`src/rtl/compare_serial.sv`:
```
// Bit-serial unsigned magnitude comparator, MSB first with early exit; done pulses j+2 cycles after start for first mismatch at MSB-relative bit j.
// No backpressure: start is taken only in IDLE and ignored while busy; results hold until the next accepted start.
module compare_serial #(
   parameter int WIDTH = 64
) (
   input  logic             clk,
   input  logic             rst_n,
   input  logic             start,
   input  logic [WIDTH-1:0] a,
   input  logic [WIDTH-1:0] b,
   output logic             busy,
   output logic             done,
   output logic             eq,
   output logic             gt,
   output logic             lt,
   output logic             ge,
   output logic             le,
   output logic [6:0]       cycles
);

   typedef enum logic [1:0] {
      IDLE  = 2'd0,
      SHIFT = 2'd1,
      DONE  = 2'd2
   } state_t;

   state_t           state, state_nxt;
   logic [WIDTH-1:0] sa, sa_nxt;
   logic [WIDTH-1:0] sb, sb_nxt;
   logic [6:0]       cnt, cnt_nxt;
   logic [6:0]       cycles_nxt;
   logic             eq_nxt, gt_nxt, lt_nxt;

   always_ff @(posedge clk or negedge rst_n) begin
      if (!rst_n) begin
         state  <= IDLE;
         sa     <= '0;
         sb     <= '0;
         cnt    <= '0;
         cycles <= '0;
         eq     <= 1'b0;
         gt     <= 1'b0;
         lt     <= 1'b0;
      end else begin
         state  <= state_nxt;
         sa     <= sa_nxt;
         sb     <= sb_nxt;
         cnt    <= cnt_nxt;
         cycles <= cycles_nxt;
         eq     <= eq_nxt;
         gt     <= gt_nxt;
         lt     <= lt_nxt;
      end
   end

   always_comb begin
      state_nxt  = state;
      sa_nxt     = sa;
      sb_nxt     = sb;
      cnt_nxt    = cnt;
      cycles_nxt = cycles;
      eq_nxt     = eq;
      gt_nxt     = gt;
      lt_nxt     = lt;
      case (state)
         IDLE: begin
            if (start) begin
               sa_nxt     = a;
               sb_nxt     = b;
               cnt_nxt    = 7'(WIDTH);
               cycles_nxt = '0;
               eq_nxt     = 1'b0;
               gt_nxt     = 1'b0;
               lt_nxt     = 1'b0;
               state_nxt  = SHIFT;
            end
         end
         SHIFT: begin
            cycles_nxt = cycles + 7'd1;
            if (sa[WIDTH-1] != sb[WIDTH-1]) begin
               // first differing bit decides the ordering outright
               gt_nxt    = sa[WIDTH-1];
               lt_nxt    = sb[WIDTH-1];
               state_nxt = DONE;
            end else if (cnt > 7'd1) begin
               sa_nxt  = {sa[WIDTH-2:0], 1'b0};
               sb_nxt  = {sb[WIDTH-2:0], 1'b0};
               cnt_nxt = cnt - 7'd1;
            end else begin
               eq_nxt    = 1'b1;
               state_nxt = DONE;
            end
         end
         DONE: begin
            state_nxt = IDLE;
         end
         default: begin
            state_nxt = IDLE;
         end
      endcase
   end

   assign busy = (state != IDLE);
   assign done = (state == DONE);
   assign ge   = gt | eq;
   assign le   = lt | eq;

endmodule

```
`config.mk`:
```
export PLATFORM = asap7
export DESIGN_NAME = compare_serial
export DESIGN_NICKNAME = d
export VERILOG_FILES = /design/src/rtl/compare_serial.sv
export SDC_FILE = /design/constraint.sdc
export NUM_CORES = 1
export LEC_CHECK = 0
export BUFFER_PORTS_ARGS = -buffer_cell BUFx2_ASAP7_75t_R
export CORE_UTILIZATION = 57
export CORNER = BC
export DETAILED_ROUTE_END_ITERATION = 10
export GPL_ROUTABILITY_DRIVEN = 0
export PLACE_DENSITY = 0.83
export SYNTH_ARGS = -nofsm -noshare
export SYNTH_HDL_FRONTEND = slang
export SYNTH_SLANG_ARGS = --single-unit
export TNS_END_PERCENT = 100
```
`constraint.sdc`:
```
# times in ps, capacitances in fF
create_clock -name clk -period 240 [get_ports clk]
set_clock_uncertainty 15 [all_clocks]
set_input_delay 36 -clock clk [delete_from_list [all_inputs] [get_ports clk]]
set_output_delay 36 -clock clk [all_outputs]
set_load 5 [all_outputs]
```
==> flow_summary.json <==
{
  "ctsRootBufferMaster": "BUFx4",
  "synth_seq_cells": 147,
  "grt_max_degree": 55,
  "final_area_sq_um": 152.4,
  "register_area_sq_um": 55.72,
  "placed_area_sq_um": 128.4,
  "netlist_instances": 717,
  "path_delay_family": "buffers and inverters",
  "synth_area_sq_um": 108.9,
  "p_leak_nw": 73.24,
  "fp.dieH_microns": 15.82,
  "status": "complete, but fails checks",
  "port_buffers": 144,
  "synthAdderAreaFrac": 0,
  "slew_viol_final": 0,
  "critical_path.max_stage_delay_ps": 47,
  "reg2reg_setup_slack_ps": -10,
  "path_cells": "BUFx3, BUFx6f, NAND3x2, OA31x2, OR2x2, BUFx12f, AO222x2, BUFx2",
  "drive_above_1_share": 0.5248,
  "gr-total-overflow": 0,
  "synth_comb_area_leader": "compound AO/OA/AOI/OAI gates",
  "fmax_ghz": 3.995,
  "cp_slowest_cell": "DFFASRHQNx1",
  "nFillCells": 714,
  "vias": 9926,
  "yosys.area.top_type": "DFFASRHQNx1",
  "antennaDiodeCount": 0,
  "drc": 0,
  "synth.distinct_cells": 33,
  "vdd_drop_max_mv": 13.39,
  "min_path_type": "input pin to flop",
  "fp.dieW_microns": 15.82,
  "num_rows": 50,
  "hold_viol_final": 0,
  "core_sq_um": 185.9,
  "grt.total_usage": 0.1460,
  "synthSimpleGateAreaFrac": 0.1273,
  "crit_arrival_ps": 284,
  "failed_checks": "setup timing",
  "path_max_fanout": 51,
  "start_util": 0.5857,
  "multi_input_area_sq_um": 41.66,
  "design.die.area_sq_um": 250.3,
  "insertion_delay_ps": 63,
  "via_per_inst": 7.342,
  "yosysWarningCount": 1,
  "netlist.area_leader.share": 0.5118,
  "slew_headroom": 0.5575,
  "cts_max_path_buffers": 2,
  "critPathLaunchType": "flop",
  "area_growth_pct": 39.98,
  "drt_iter0_drc": 269,
  "pin_count": 145,
  "dpl_worst_slack_ps": 13.86,
  "clock-sinks": 147,
  "crit_type": "flop to flop",
  "avgRoutedWirePerCell_microns": 2.268,
  "cts.clk_slew.worst_paths_ps": 13,
  "max_slew.worst_pin.slew_ps": 141.6,
  "synthTopCellsByArea": "DFFASRHQNx1, AO222x2, OA21x2",
  "ys_seq_area_frac": 0.5118,
  "path_buf_inv": 4,
  "postSynthAreaPerCell_sq_um": 0.1519,
  "cap_violations": 0,
  "finalCritPeriodShare": 1.043,
  "synth_commonest_cells": "DFFASRHQNx1, INVx1, OA21x2, AO222x2, AND3x1",
  "cts_buffers": 17,
  "nets": 1370,
  "synthFlopType": "DFFASRHQNx1",
  "fin_ws_ps": -10.33,
  "p_per_area_mw_per_mm2": 39420,
  "routed_wl_microns": 3067,
  "synth_compound_area_frac": 0.2483,
  "ant_nets": 0,
  "final.setup.tns_ps": -175.7,
  "grt_pass1_vias": 9313,
  "rsz0062_at_grt": "true",
  "crit_required_ps": 274,
  "synthArstFlopShare": 1.000,
  "drtPass1Iterations": 4,
  "synth_xor_area_frac": 0.005892,
  "hpwl_microns": 1580,
  "finalSetupViolCount": 25,
  "period_needed_ps": 250.3,
  "endpoint_kind": "flop",
  "grt_pass1_wl_microns": 4624,
  "cts_tree": "done",
  "cts-htree-levels": 4
}
## path summary, 6_finish.rpt
path / from / endpoint / cells past startpoint
worst max register to register: state[1]$_DFFE_PN0P_ / sb[51]$_DFFE_PN0P_ / 8
worst max-delay path: state[1]$_DFFE_PN0P_ / sb[51]$_DFFE_PN0P_ / 8
worst min register to register: cycles[6]$_DFFE_PN0P_ / cycles[6]$_DFFE_PN0P_ / 1
max in group asynchronous: rst_n / sb[0]$_DFFE_PN0P_ / 5
min in group asynchronous: rst_n / sa[45]$_DFFE_PN0P_ / 5
worst min-delay path: b[11] / sb[11]$_DFFE_PN0P_ / 4
## worst register-to-register path: stages (launching register included)
cell and delay (ps):
DFFASRHQNx1 47, BUFx3 20, BUFx6f 14, NAND3x2 8, OA31x2 25, OR2x2 22
BUFx12f 19, AO222x2 52, BUFx2 14
## layout by cell type, fill, tap and decap left out, types with 2 or more instances in the layout
cell type / instances
INVx2: 3
TIEHIx1: 147
NAND2x1: 6
OAI21x1: 5
NOR2x1: 4
AND4x1: 4
INVx4: 5
CKINVDCx6p67: 3
OA211x2: 2
BUFx3: 26
OR2x2: 2
DFFASRHQNx1: 147
BUFx2: 373
OA21x2: 107
INVx5: 4
AO221x1: 3
AND3x1: 59
AO21x1: 11
INVx1: 145
AO32x1: 3
BUFx4: 2
BUFx12: 2
BUFx10: 18
AO222x2: 74
BUFx6f: 19
OR4x1: 53
XNOR2x2: 3
AO22x1: 2
AND2x2: 5
## per-layer routing
metal	global-route usage	wire length (microns)
M7	0	0
M2	0.2972	813
M4	0.03132	419
M6	0	0
M5	0.05387	160
M3	0.3284	1674
## where the power goes
| part | switching (W) | internal (W) | leakage, nW | total (W) |
|---|---|---|---|---|
| Sequential | 0.000182 | 0.00160 | 17.1 | 0.00178 |
| Clock | 0.000434 | 0.000492 | 4.76 | 0.000926 |
| Combinational | 0.00159 | 0.00172 | 51.4 | 0.00330 |
| Total | 0.00220 | 0.00381 | 73.2 | 0.00601 |
## cell families after synthesis
group                  after synthesis
buffers and inverters              214
AO/OA/AOI/OAI                      209
flip-flops                         147
other                                1
XOR/XNOR                             4
AND/OR/NAND/NOR                    142
## state kept, by name (all words and copies together) (netlist names)
register and count:
cnt 7, cycles 7, eq 1, gt 1, lt 1, sa 64, sb 64, state 2
## per-stage QoR
stage	total power [W]	utilization	hold slack, ps	cells
after floorplan	0.004326	-	4.097	863
after global placement	0.004633	0.6905	23.05	1082
after detailed placement	0.004675	0.6905	23.47	1082
after CTS	0.005811	0.8103	0.004469	1334
after global routing	0.006142	0.8199	0.04666	1352
final	0.006008	0.8199	2.298	1352
## layout make-up
cell class | instances | share of cell area
Tie cell | 147 | 0.04218
Timing Repair Buffer | 423 | 0.2173
Clock inverter | 13 | 0.01454
Sequential cell | 147 | 0.3656
Multi-Input combinational cell | 355 | 0.2733
Inverter | 148 | 0.04276
Clock buffer | 19 | 0.02516
Tap cell | 100 | 0.01913
## what timing repair did
item | in CTS | in global routing
setup buffers | 2 | 4
resized for setup | 6 | 9
hold endpoints to repair | 118 | 13
hold buffers | 217 | 13
setup endpoints to repair | 2 | 39
pin swaps | 0 | 1
cloned | 1 | 1
(Power assumes the default switching activity.)
